==> src/rtl/bcd_scan_controller.sv <==
// Binary-to-BCD converter (serial double-dabble) feeding a
// time-multiplexed 4-position digit scanner with optional blanking.
module bcd_scan_controller #(
    parameter int unsigned REFRESH_DIV   = 50000,
    parameter bit          BLANK_LEADING = 1'b1
) (
    input  logic        clk,
    input  logic        rst,
    input  logic        in_valid,
    input  logic [7:0]  in_data,
    output logic        in_ready,
    output logic        busy,
    output logic        done,
    output logic [11:0] bcd_out,
    output logic [3:0]  digit,
    output logic [3:0]  digit_en
);

    localparam int CW = (REFRESH_DIV > 1) ? $clog2(REFRESH_DIV) : 1;
    localparam logic [CW-1:0] CNT_MAX = CW'(REFRESH_DIV - 1);

    typedef enum logic [1:0] {
        IDLE,
        SHIFT,
        COMMIT
    } state_t;

    state_t      state;
    logic [7:0]  sr;
    logic [11:0] acc;
    logic [2:0]  iter;
    logic [11:0] disp;

    logic [11:0] acc_adj;
    logic [11:0] acc_next;
    logic [7:0]  sr_next;

    always_comb begin
        acc_adj = acc;
        for (int n = 0; n < 3; n++) begin
            if (acc[n*4 +: 4] >= 4'd5)
                acc_adj[n*4 +: 4] = acc[n*4 +: 4] + 4'd3;
        end
        acc_next = {acc_adj[10:0], sr[7]};
        sr_next  = {sr[6:0], 1'b0};
    end

    always_ff @(posedge clk) begin
        if (rst) begin
            state    <= IDLE;
            in_ready <= 1'b0;
            busy     <= 1'b0;
            done     <= 1'b0;
            bcd_out  <= '0;
            disp     <= '0;
            sr       <= '0;
            acc      <= '0;
            iter     <= '0;
        end else begin
            done <= 1'b0;
            unique case (state)
                IDLE: begin
                    in_ready <= 1'b1;
                    if (in_valid && in_ready) begin
                        sr       <= in_data;
                        acc      <= '0;
                        iter     <= '0;
                        in_ready <= 1'b0;
                        busy     <= 1'b1;
                        state    <= SHIFT;
                    end
                end
                SHIFT: begin
                    acc  <= acc_next;
                    sr   <= sr_next;
                    iter <= iter + 3'd1;
                    if (iter == 3'd7) begin
                        // Results land with the COMMIT cycle so done and
                        // bcd_out are valid together.
                        busy    <= 1'b0;
                        done    <= 1'b1;
                        bcd_out <= acc_next;
                        disp    <= acc_next;
                        state   <= COMMIT;
                    end
                end
                COMMIT: begin
                    in_ready <= 1'b1;
                    state    <= IDLE;
                end
                default: begin
                    state <= IDLE;
                end
            endcase
        end
    end

    logic [CW-1:0] refresh_cnt;
    logic [1:0]    scan_idx;
    logic [3:0]    sel_digit;
    logic [3:0]    sel_en;
    logic          h_zero;
    logic          t_zero;

    assign h_zero = (disp[11:8] == 4'd0);
    assign t_zero = (disp[7:4] == 4'd0);

    always_comb begin
        sel_digit = '0;
        sel_en    = '0;
        unique case (scan_idx)
            2'd0: begin
                sel_digit = disp[3:0];
                sel_en    = 4'b0001;
            end
            2'd1: begin
                if (!(BLANK_LEADING && h_zero && t_zero)) begin
                    sel_digit = disp[7:4];
                    sel_en    = 4'b0010;
                end
            end
            2'd2: begin
                if (!(BLANK_LEADING && h_zero)) begin
                    sel_digit = disp[11:8];
                    sel_en    = 4'b0100;
                end
            end
            2'd3: begin
                sel_digit = 4'd0;
                sel_en    = BLANK_LEADING ? 4'b0000 : 4'b1000;
            end
            default: begin
                sel_digit = '0;
                sel_en    = '0;
            end
        endcase
    end

    always_ff @(posedge clk) begin
        if (rst) begin
            refresh_cnt <= '0;
            scan_idx    <= '0;
            digit       <= '0;
            digit_en    <= '0;
        end else begin
            if (refresh_cnt == CNT_MAX) begin
                refresh_cnt <= '0;
                scan_idx    <= scan_idx + 2'd1;
            end else begin
                refresh_cnt <= refresh_cnt + 1'b1;
            end
            digit    <= sel_digit;
            digit_en <= sel_en;
        end
    end

endmodule

==> config.mk <==
export PLATFORM = ihp-sg13g2
export DESIGN_NAME = bcd_scan_controller
export DESIGN_NICKNAME = d
export VERILOG_FILES = /design/src/rtl/bcd_scan_controller.sv
export SDC_FILE = /design/constraint.sdc
export NUM_CORES = 1
export LEC_CHECK = 0
export BUFFER_PORTS_ARGS = -buffer_cell sg13g2_buf_2
export CORE_MARGIN = 17
export CORE_UTILIZATION = 50
export DETAILED_ROUTE_END_ITERATION = 8
export GPL_TIMING_DRIVEN = 0
export PLACE_DENSITY = 0.76
export SLEW_MARGIN = 20
export SYNTH_ARGS = -nofsm -noshare
export SYNTH_HDL_FRONTEND = slang
export SYNTH_SLANG_ARGS = --single-unit
==> constraint.sdc <==
create_clock -name clk -period 1.4 [get_ports clk]
set_clock_uncertainty 0.15 [all_clocks]
set_input_delay 0.35 -clock clk [delete_from_list [all_inputs] [get_ports clk]]
set_output_delay 0.35 -clock clk [all_outputs]
set_load 0.02 [all_outputs]
==> flow_summary.ini, run 1 <==
[global_route]
antenna_found_initial = 0
grt_overflow_total = 0
grt_max_degree = 17
grt_use_total = 0.0730
grt_pass1_wl_um = 16400
grt_pass1_vias = 2737

[final_layout]
multi_input_area_um2 = 2430
fill_cells = 582
antenna_cells = 0
fin_nets = 482
syn_to_final_growth_pct = 23.7
layout-drive-gt1-share = 0.124
seqCellArea_um2 = 3180
fin_util = 0.634

[clock_tree]
clock-root-buffer = buf_4
cts_buffers = 17
cts.sinks = 65
cts_max_level = 4
clk_pin_slew_ps = 30
ctsHoldBuffers = 0
clk_latency_ps = 340
cts_tree = built
clock_path_buffers = 2

[drt]
antenna_left = 0
drt_iter0_markers = 143
viasPerCell = 5.47
wire_per_inst_um = 20.4
routed_wl_um = 9850
vias = 2646
dr.pass1.iters = 4
drc = 0

[yosys]
ys_top_cells_by_area = dfrbpq_1 55%, nor2_1 8.4%, mux2_1 4.7%
syn_area_per_cell_um2 = 17.1
synth_common_cells = 67 x nor2_1, 65 x dfrbpq_1, 26 x nor3_1
ys.flop_type = dfrbpq_1
synth_area_um2 = 5810
synth_top_cell_area_share = 0.548
yosys.cell_count.top_type = nor2_1
synth_cells = 339
yosysSeqAreaShare = 0.548
ys_warn_count = 1
synth_seq_cells = 65
ys_types = 30
yosysTopAreaCell = dfrbpq_1

[run]
drv_cap = 0

[critical_path]
worstPathMaxFanout = 8
cp.arrival_ps = 1420
cpMaxStageDelayCell = dfrbpq_1
crit_chain = nand3_1, or2_1, buf_2, buf_1, a221oi_1, nor3_1
worst-setup-path-type = flop to flop
max_stage_delay_ps = 240
worst_ep_required_time_ps = 1460
end_kind = flop
start_kind = flop

[floorplan]
dieArea_um2 = 20100
fp.coreArea_um2 = 11300
row_count = 28
initial_core_util = 0.513
die_x_um = 142
die_y_um = 142
nWellTaps = 0
pin_count = 34

[pwr]
report.power.total_w = 0.00422
p_leak_nw = 293
vdd_ir_drop_max_uv = 10600
pwr_density_cell_nw_per_um2 = 587

[placed_design]
io_buffers = 32
dp_hpwl_um = 7270
dp_slack_ps = -139
gp_congestion = 0.452

[sta]
relSlewSlack = 0.886
hold_viol_final = 0
report.final.slew_viol_count = 0
setup_ws_ps = 41.5
period_needed_ps = 1360
final-setup-viol-count = 0
drv_fanout = 1
clock.fmax_ghz = 0.736
timing.final.crit_share = 0.970
tightest_slew_ps = 286

[run_status]
violations = fanout limit
status = finished, violations left

[hold_path]
hold_path.class = input pin to flop
[worst max-delay path, delay by kind of cell (launching register included)]
family	cells	cell delay (ps)
buffers and inverters	2	270
AND/OR/NAND/NOR	3	440
AO/OA/AOI/OAI	1	140
flip-flops	1	240
[routing by layer]
layer | wire length, µm | GRT usage
Metal5 | 0 | 0
Metal3 | 4510 | 0.118
Metal2 | 5190 | 0.181
Metal4 | 154 | 0
[repair_timing]
| item | CTS | global route |
|---|---|---|
| endpoints found under the setup margin | 15 | 25 |
| pin swaps | 3 | 4 |
| resized for setup | 0 | 6 |
| setup buffers | 3 | 4 |
[cells by family (layout without fill, tap and decap cells)]
kind of cell    Yosys count  after routing  share of synthesized area
other cells               2             66                    0.00250
xor+xnor                 16             16                     0.0400
compound gates           48             48                     0.0865
flops                    65             65                      0.548
mux                      15             15                     0.0469
simple gates            166            166                      0.242
buf+inv                  27            108                     0.0337
[where the power goes]
group,internal (W),switching [W]
Clock,0.000893,0.000542
Sequential,0.00257,0.0000235
Combinational,0.0000720,0.000118
Total,0.00353,0.000684
[area by class of cell]
cell class,instances,area share
Clock inverter,15,0.0114
Clock buffer,17,0.0545
Tie cell,66,0.0667
Timing Repair Buffer,49,0.0581
Multi-Input combinational cell,245,0.339
Buffer,16,0.0189
Inverter,11,0.00833
Sequential cell,65,0.443
[cells in the final DEF, fill, tap and decap left out, types with 2 or more instances in the layout]
master    Yosys  layout
mux2_1       15      15
inv_1        11      26
a21o_1        7       7
a22oi_1      11      11
nand3_1       9       9
xnor2_1      10      10
dfrbpq_1     65      65
buf_1        13      28
a21oi_1      11      11
buf_2         2      36
nor4_1        9       9
tiehi         1      65
nand4_1       8       8
nor2b_1       3       3
nand2b_1      5       3
and2_1        8       8
and4_1        2       2
o21ai_1      15      15
nand2b_2      0       2
xor2_1        6       6
a221oi_1      3       3
buf_8         1      17
nor3_1       26      25
nand2_1      22      22
nor2_1       67      66
or2_1         4       4
[flip-flops by register name (all words and copies together), names as in the netlist]
name	count
sr	8
digit_en	3
done	1
disp	12
in_ready	1
digit	4
state	2
scan_idx	2
busy	1
iter	3
refresh_cnt	16
acc	12
[final timing paths]
path                            depth (start not counted)  slack (ps)              endpoint                 start
worst max-delay path                                    6          40  disp[2]$_SDFFE_PP0P_  iter[0]$_SDFFE_PP0P_
worst min-delay path                                    3          40    sr[0]$_SDFFE_PP0P_            in_data[0]
worst max register to register                          6          40  disp[2]$_SDFFE_PP0P_  iter[0]$_SDFFE_PP0P_
worst min register to register                          2         140    sr[0]$_SDFFE_PP0P_    sr[0]$_SDFFE_PP0P_
[stage by stage]
step                      cell area, µm²  hold WS (ps)  instances  setup TNS [ps]
after floorplan                     6270           112        403               0
after global placement              6560           126        435               0
after detailed placement            6640           138        445           -3790
after CTS                           7130          39.0        480               0
after global routing                7190          46.2        484            -351
final                               7190          38.2        484               0
Note: power is estimated with default switching activity, not from simulation.
==> run 2, diff against run 1 <==
Settings changed: CORE_UTILIZATION 50 to 28, PLACE_DENSITY 0.76 to 0.48.
==> run 2 against run 1 <==
  * The run still ends with fanout limit unresolved
  * Maximum frequency up 4.9%
  * Critical path depth did not move
  * Global-route usage shrank 2.2 points
  * Register-to-register slack better by 60 ps
  * Combinational power is 3% higher
  * Worst hold slack better by 49 ps
  * Die area up 58%
  * Cell count stayed put
  * Utilization is 26 points lower
  * Routed wire length grew 11%
==> flow_summary.ini, run 2 (same netlist as run 1, synthesis figures left out) <==
[floorplan]
initial_core_util = 0.289
die_x_um = 178
die_y_um = 178
fp.coreArea_um2 = 20100
nWellTaps = 0
pin_count = 34
dieArea_um2 = 31700
row_count = 37

[global_route]
grt_use_total = 0.0505
grt_overflow_total = 0
grt_pass1_vias = 2807
grt_max_degree = 17
antenna_found_initial = 0
grt_pass1_wl_um = 17600

[final_layout]
top_regs = refresh_cnt (16), acc (12), disp (12)
multi_input_area_um2 = 2440
layout-drive-gt1-share = 0.138
fin_area_um2 = 7560
fin_nets = 482
fill_cells = 1284
largest_register_ff_count = 16
seqCellArea_um2 = 3180
final_common_cell = nor2_1
fin_util = 0.376
antenna_cells = 0
regMostFlops = refresh_cnt
mostFrequentLayoutCells = 66 x nor2_1, 65 x dfrbpq_1, 65 x tiehi
instances_no_fill = 484
syn_to_final_growth_pct = 30.1

[clock_tree]
cts.sinks = 65
clock-root-buffer = buf_8
cts_buffers = 17
cts_tree = built
clk_latency_ps = 290
clock_path_buffers = 2
clk_pin_slew_ps = 30
cts_max_level = 4

[pwr]
p_int_w = 0.00439
p_seq_frac = 0.497
p_leak_nw = 818
p_comb_frac = 0.037
report.power.total_w = 0.00523
vdd_ir_drop_max_uv = 7960
pwr-share-clk = 0.466
pwr_density_cell_nw_per_um2 = 692
swShare = 0.161
power_switching_w = 0.000841

[hold_path]
holdPathStages = 3
min_from = in_data[0]
min_to = sr[0]$_SDFFE_PP0P_
hold_path.class = input pin to flop

[drt]
routed_wl_um = 11000
viasPerCell = 5.31
drc = 0
antenna_left = 0
vias = 2571
dr.pass1.iters = 4
drt_iter0_markers = 107
wire_per_inst_um = 22.7

[placed_design]
dpl.cell_count = 445
io_buffers = 32
dp_hpwl_um = 8150
postPlaceCellArea_um2 = 6640
gp_congestion = 0.487

[critical_path]
worst_ep_required_time_ps = 1420
regToRegStartpoint = iter[0]$_SDFFE_PP0P_
reg2reg_depth = 6
end_kind = flop
start_kind = flop
worstPathMaxFanout = 8
worst-setup-path-type = flop to flop
r2r_setup_slack_ps = 110
cp.arrival_ps = 1320
reg2reg_to = disp[10]$_SDFFE_PP0P_

[sta]
drv_fanout = 1
clock.fmax_ghz = 0.772
whs_ps = 86.9
rsz0062_at_grt = no
report.final.slew_viol_count = 0
hold_viol_final = 0
period_needed_ps = 1290
tightest_slew_ps = 317
relSlewSlack = 0.874
timing.final.crit_share = 0.925
final-setup-viol-count = 0

[run]
drv_cap = 0

[run_status]
status = finished, violations left
violations = fanout limit
==> run 2: metal layers <==
metal   wire length (µm)  global-route usage  vias to the layer above
Metal3              5460              0.0916                       12
Metal2              5430               0.112                     1128
Metal4                62                   0                        2
Metal5                19                   0                        -
Metal1                 -                   -                     1429
==> run 2: cell type report <==
class,instances,share of cell area
repair buffers,49,0.0567
clock buffers,17,0.0992
multi-input cells,245,0.323
clock inverters,15,0.0108
inverters,11,0.00793
flip-flops and latches,65,0.421
tie cells,66,0.0634
plain buffers,16,0.0180
==> run 2: how the worst max path moves through the flow <==
stage                              startpoint                          to  cells past startpoint
CTS                     state[0]$_SDFFE_PP0P_        disp[7]$_SDFFE_PP0P_                      6
finish                   iter[0]$_SDFFE_PP0P_       disp[10]$_SDFFE_PP0P_                      6
floorplan           refresh_cnt[3]$_SDFF_PP0_  refresh_cnt[12]$_SDFF_PP0_                      5
global placement                          rst         acc[9]$_SDFFE_PP0P_                      4
global route             iter[0]$_SDFFE_PP0P_        disp[2]$_SDFFE_PP0P_                      6
detailed placement                        rst         digit[1]$_SDFF_PP0_                      6
==> run 2: what timing repair did <==
item,CTS,global route
gates resized for setup,1,11
hold buffers,0,0
pin swaps,3,3
setup buffers,5,2
endpoints found under the setup margin,19,42
==> run 2: worst max-delay path, stage by stage, from the launching register on <==
cell and delay (ps):
dfrbpq_1 240, nand3_1 180, or2_2 200, buf_2 100, buf_2 130, a221oi_1 130
nor3_1 60
==> run 2: power groups by stage <==
stage / clock (W) / combinational [W] / sequential (W)
after floorplan: 0 / 0.000123 / 0.00261
after global placement: 0 / 0.000180 / 0.00262
after detailed placement: 0 / 0.000189 / 0.00262
after CTS: 0.00249 / 0.000193 / 0.00260
after global routing: 0.00257 / 0.000224 / 0.00260
final: 0.00244 / 0.000195 / 0.00260
==> run 2: per-stage QoR <==
stage / TNS, ps / setup slack, ps
after floorplan: 0 / 246
after global placement: -423 / -53.6
after detailed placement: -6300 / -256
after CTS: 0 / 20.4
after global routing: 0 / 7.29
final: 0 / 105
==> run 3, diff against run 2 <==
Settings changed: PLACE_DENSITY 0.48 to default.
==> run 3 against run 2 <==
  * The run still ends with fanout limit unresolved
  * Count of clock-buffer cells in the layout stayed put
  * Largest cell class unchanged
  * Critical path type unchanged
  * Cell count is 0.62% lower
  * Routed wire length is 2.5% lower
==> flow_summary.ini, run 3 (same netlist as run 1, synthesis figures left out) <==
[final_layout]
regMostFlops = refresh_cnt
layout-drive-gt1-share = 0.125
largest_register_ff_count = 16
mostFrequentLayoutCells = 67 x nor2_1, 65 x tiehi, 63 x dfrbpq_1
fin_nets = 479
final_common_cell = nor2_1
antenna_cells = 0
fin_area_um2 = 7510
top_regs = refresh_cnt (16), acc (12), disp (12)
syn_to_final_growth_pct = 29.3
seqCellArea_um2 = 3190
fill_cells = 1308
multi_input_area_um2 = 2420

[sta]
whs_ps = 93.3
final-setup-viol-count = 0
fin_tns_setup_ps = 0
setup_ws_ps = 95.9
report.final.slew_viol_count = 0
clock.fmax_ghz = 0.767
hold_viol_final = 0
drv_fanout = 1
tightest_slew_ps = 330
rsz0062_at_grt = no
timing.final.crit_share = 0.932
relSlewSlack = 0.869
period_needed_ps = 1300

[drt]
viasPerCell = 5.49
routed_wl_um = 10700
wire_per_inst_um = 22.2
drt_iter0_markers = 138
antenna_left = 0
vias = 2643
dr.pass1.iters = 4
drc = 0

[critical_path]
start_kind = flop
worst_ep_required_time_ps = 1420
worst-setup-path-type = flop to flop
cpMaxStageDelayCell = dfrbpq_1
max_stage_delay_ps = 220
reg2reg_depth = 6
worstPathMaxFanout = 8
end_kind = flop
cp.arrival_ps = 1320
crit_chain = nand4_1, nor4_2, a21o_2, buf_8, buf_2, nor2_1
r2r_setup_slack_ps = 100
regToRegStartpoint = refresh_cnt[1]$_SDFF_PP0_
reg2reg_to = refresh_cnt[15]$_SDFF_PP0_

[run]
drv_cap = 0

[hold_path]
hold_path.class = input pin to flop
min_to = sr[0]$_SDFFE_PP0P_
min_from = in_data[0]
holdPathStages = 3

[clock_tree]
cts_tree = built
cts_buffers = 17
clock-root-buffer = buf_8
ctsHoldBuffers = 0
clk_latency_ps = 290
cts.sinks = 65
clk_pin_slew_ps = 30
cts_max_level = 4
clock_path_buffers = 2

[floorplan]
dieArea_um2 = 31700
nWellTaps = 0
initial_core_util = 0.289
fp.coreArea_um2 = 20100
row_count = 37
die_y_um = 178
die_x_um = 178
pin_count = 34

[global_route]
grt_pass1_wl_um = 17200
antenna_found_initial = 0
grt_max_degree = 17
grt_overflow_total = 0
grt_pass1_vias = 2703
grt_use_total = 0.0481

[pwr]
pwr_density_cell_nw_per_um2 = 695
p_leak_nw = 817
vdd_ir_drop_max_uv = 6390

[placed_design]
postPlaceCellArea_um2 = 6640
gp_congestion = 0.488
io_buffers = 32
dp_slack_ps = -156
dp_hpwl_um = 8020

[run_status]
violations = fanout limit
status = finished, violations left
## run 3: cell types whose count changed in the layout (fill, tap and decap cells not counted), sizes merged
cell,before,now
buf,82,79
## run 3: cell type report
type	count	area share
Buffer	16	0.0181
Clock inverter	15	0.0109
Sequential cell	65	0.424
Clock buffer	17	0.0998
Inverter	11	0.00797
Timing Repair Buffer	46	0.0529
Tie cell	66	0.0638
Multi-Input combinational cell	245	0.322
## run 3: worst max-delay path, delay by kind of cell (launching register included)
| family | cells | cell delay (ps) |
|---|---|---|
| AOI/OAI and AO/OA | 1 | 180 |
| DFF | 1 | 220 |
| buffers and inverters | 2 | 190 |
| and+or+nand+nor | 3 | 450 |
## run 3: per-stage QoR
step / cells / power, W / util
after floorplan: 403 / 0.00274 / -
after global placement: 435 / 0.00279 / 0.327
after detailed placement: 445 / 0.00280 / 0.331
after CTS: 479 / 0.00525 / 0.373
after global routing: 481 / 0.00537 / 0.374
final: 481 / 0.00522 / 0.374
## run 3: layer usage
metal | routed length (µm) | vias up | global-route usage
Metal1 | - | 1431 | -
Metal2 | 5770 | 1170 | 0.120
Metal3 | 4760 | 42 | 0.0773
Metal4 | 170 | 0 | 0
Metal5 | 0 | - | 0
## run 3: repair_timing
action | in CTS | in global routing
resized for setup | 2 | 4
setup buffers | 2 | 2
setup endpoints to repair | 23 | 24
pin swaps | 3 | 3
## run 3: worst max path at each step
stage                                   start                    endpoint  cells past startpoint
finish              refresh_cnt[1]$_SDFF_PP0_  refresh_cnt[15]$_SDFF_PP0_                      6
global route        refresh_cnt[1]$_SDFF_PP0_  refresh_cnt[15]$_SDFF_PP0_                      6
CTS                     state[0]$_SDFFE_PP0P_        acc[11]$_SDFFE_PP0P_                      6
detailed placement                        rst          sr[6]$_SDFFE_PP0P_                      6
global placement                     in_valid         acc[8]$_SDFFE_PP0P_                      6
floorplan           refresh_cnt[3]$_SDFF_PP0_  refresh_cnt[12]$_SDFF_PP0_                      5
## run 3: power breakdown
part	switching [W]	internal [W]	total, W
sequential	0.0000242	0.00257	0.00260
clock	0.000689	0.00174	0.00243
combinational	0.000118	0.0000724	0.000191
total	0.000832	0.00438	0.00522
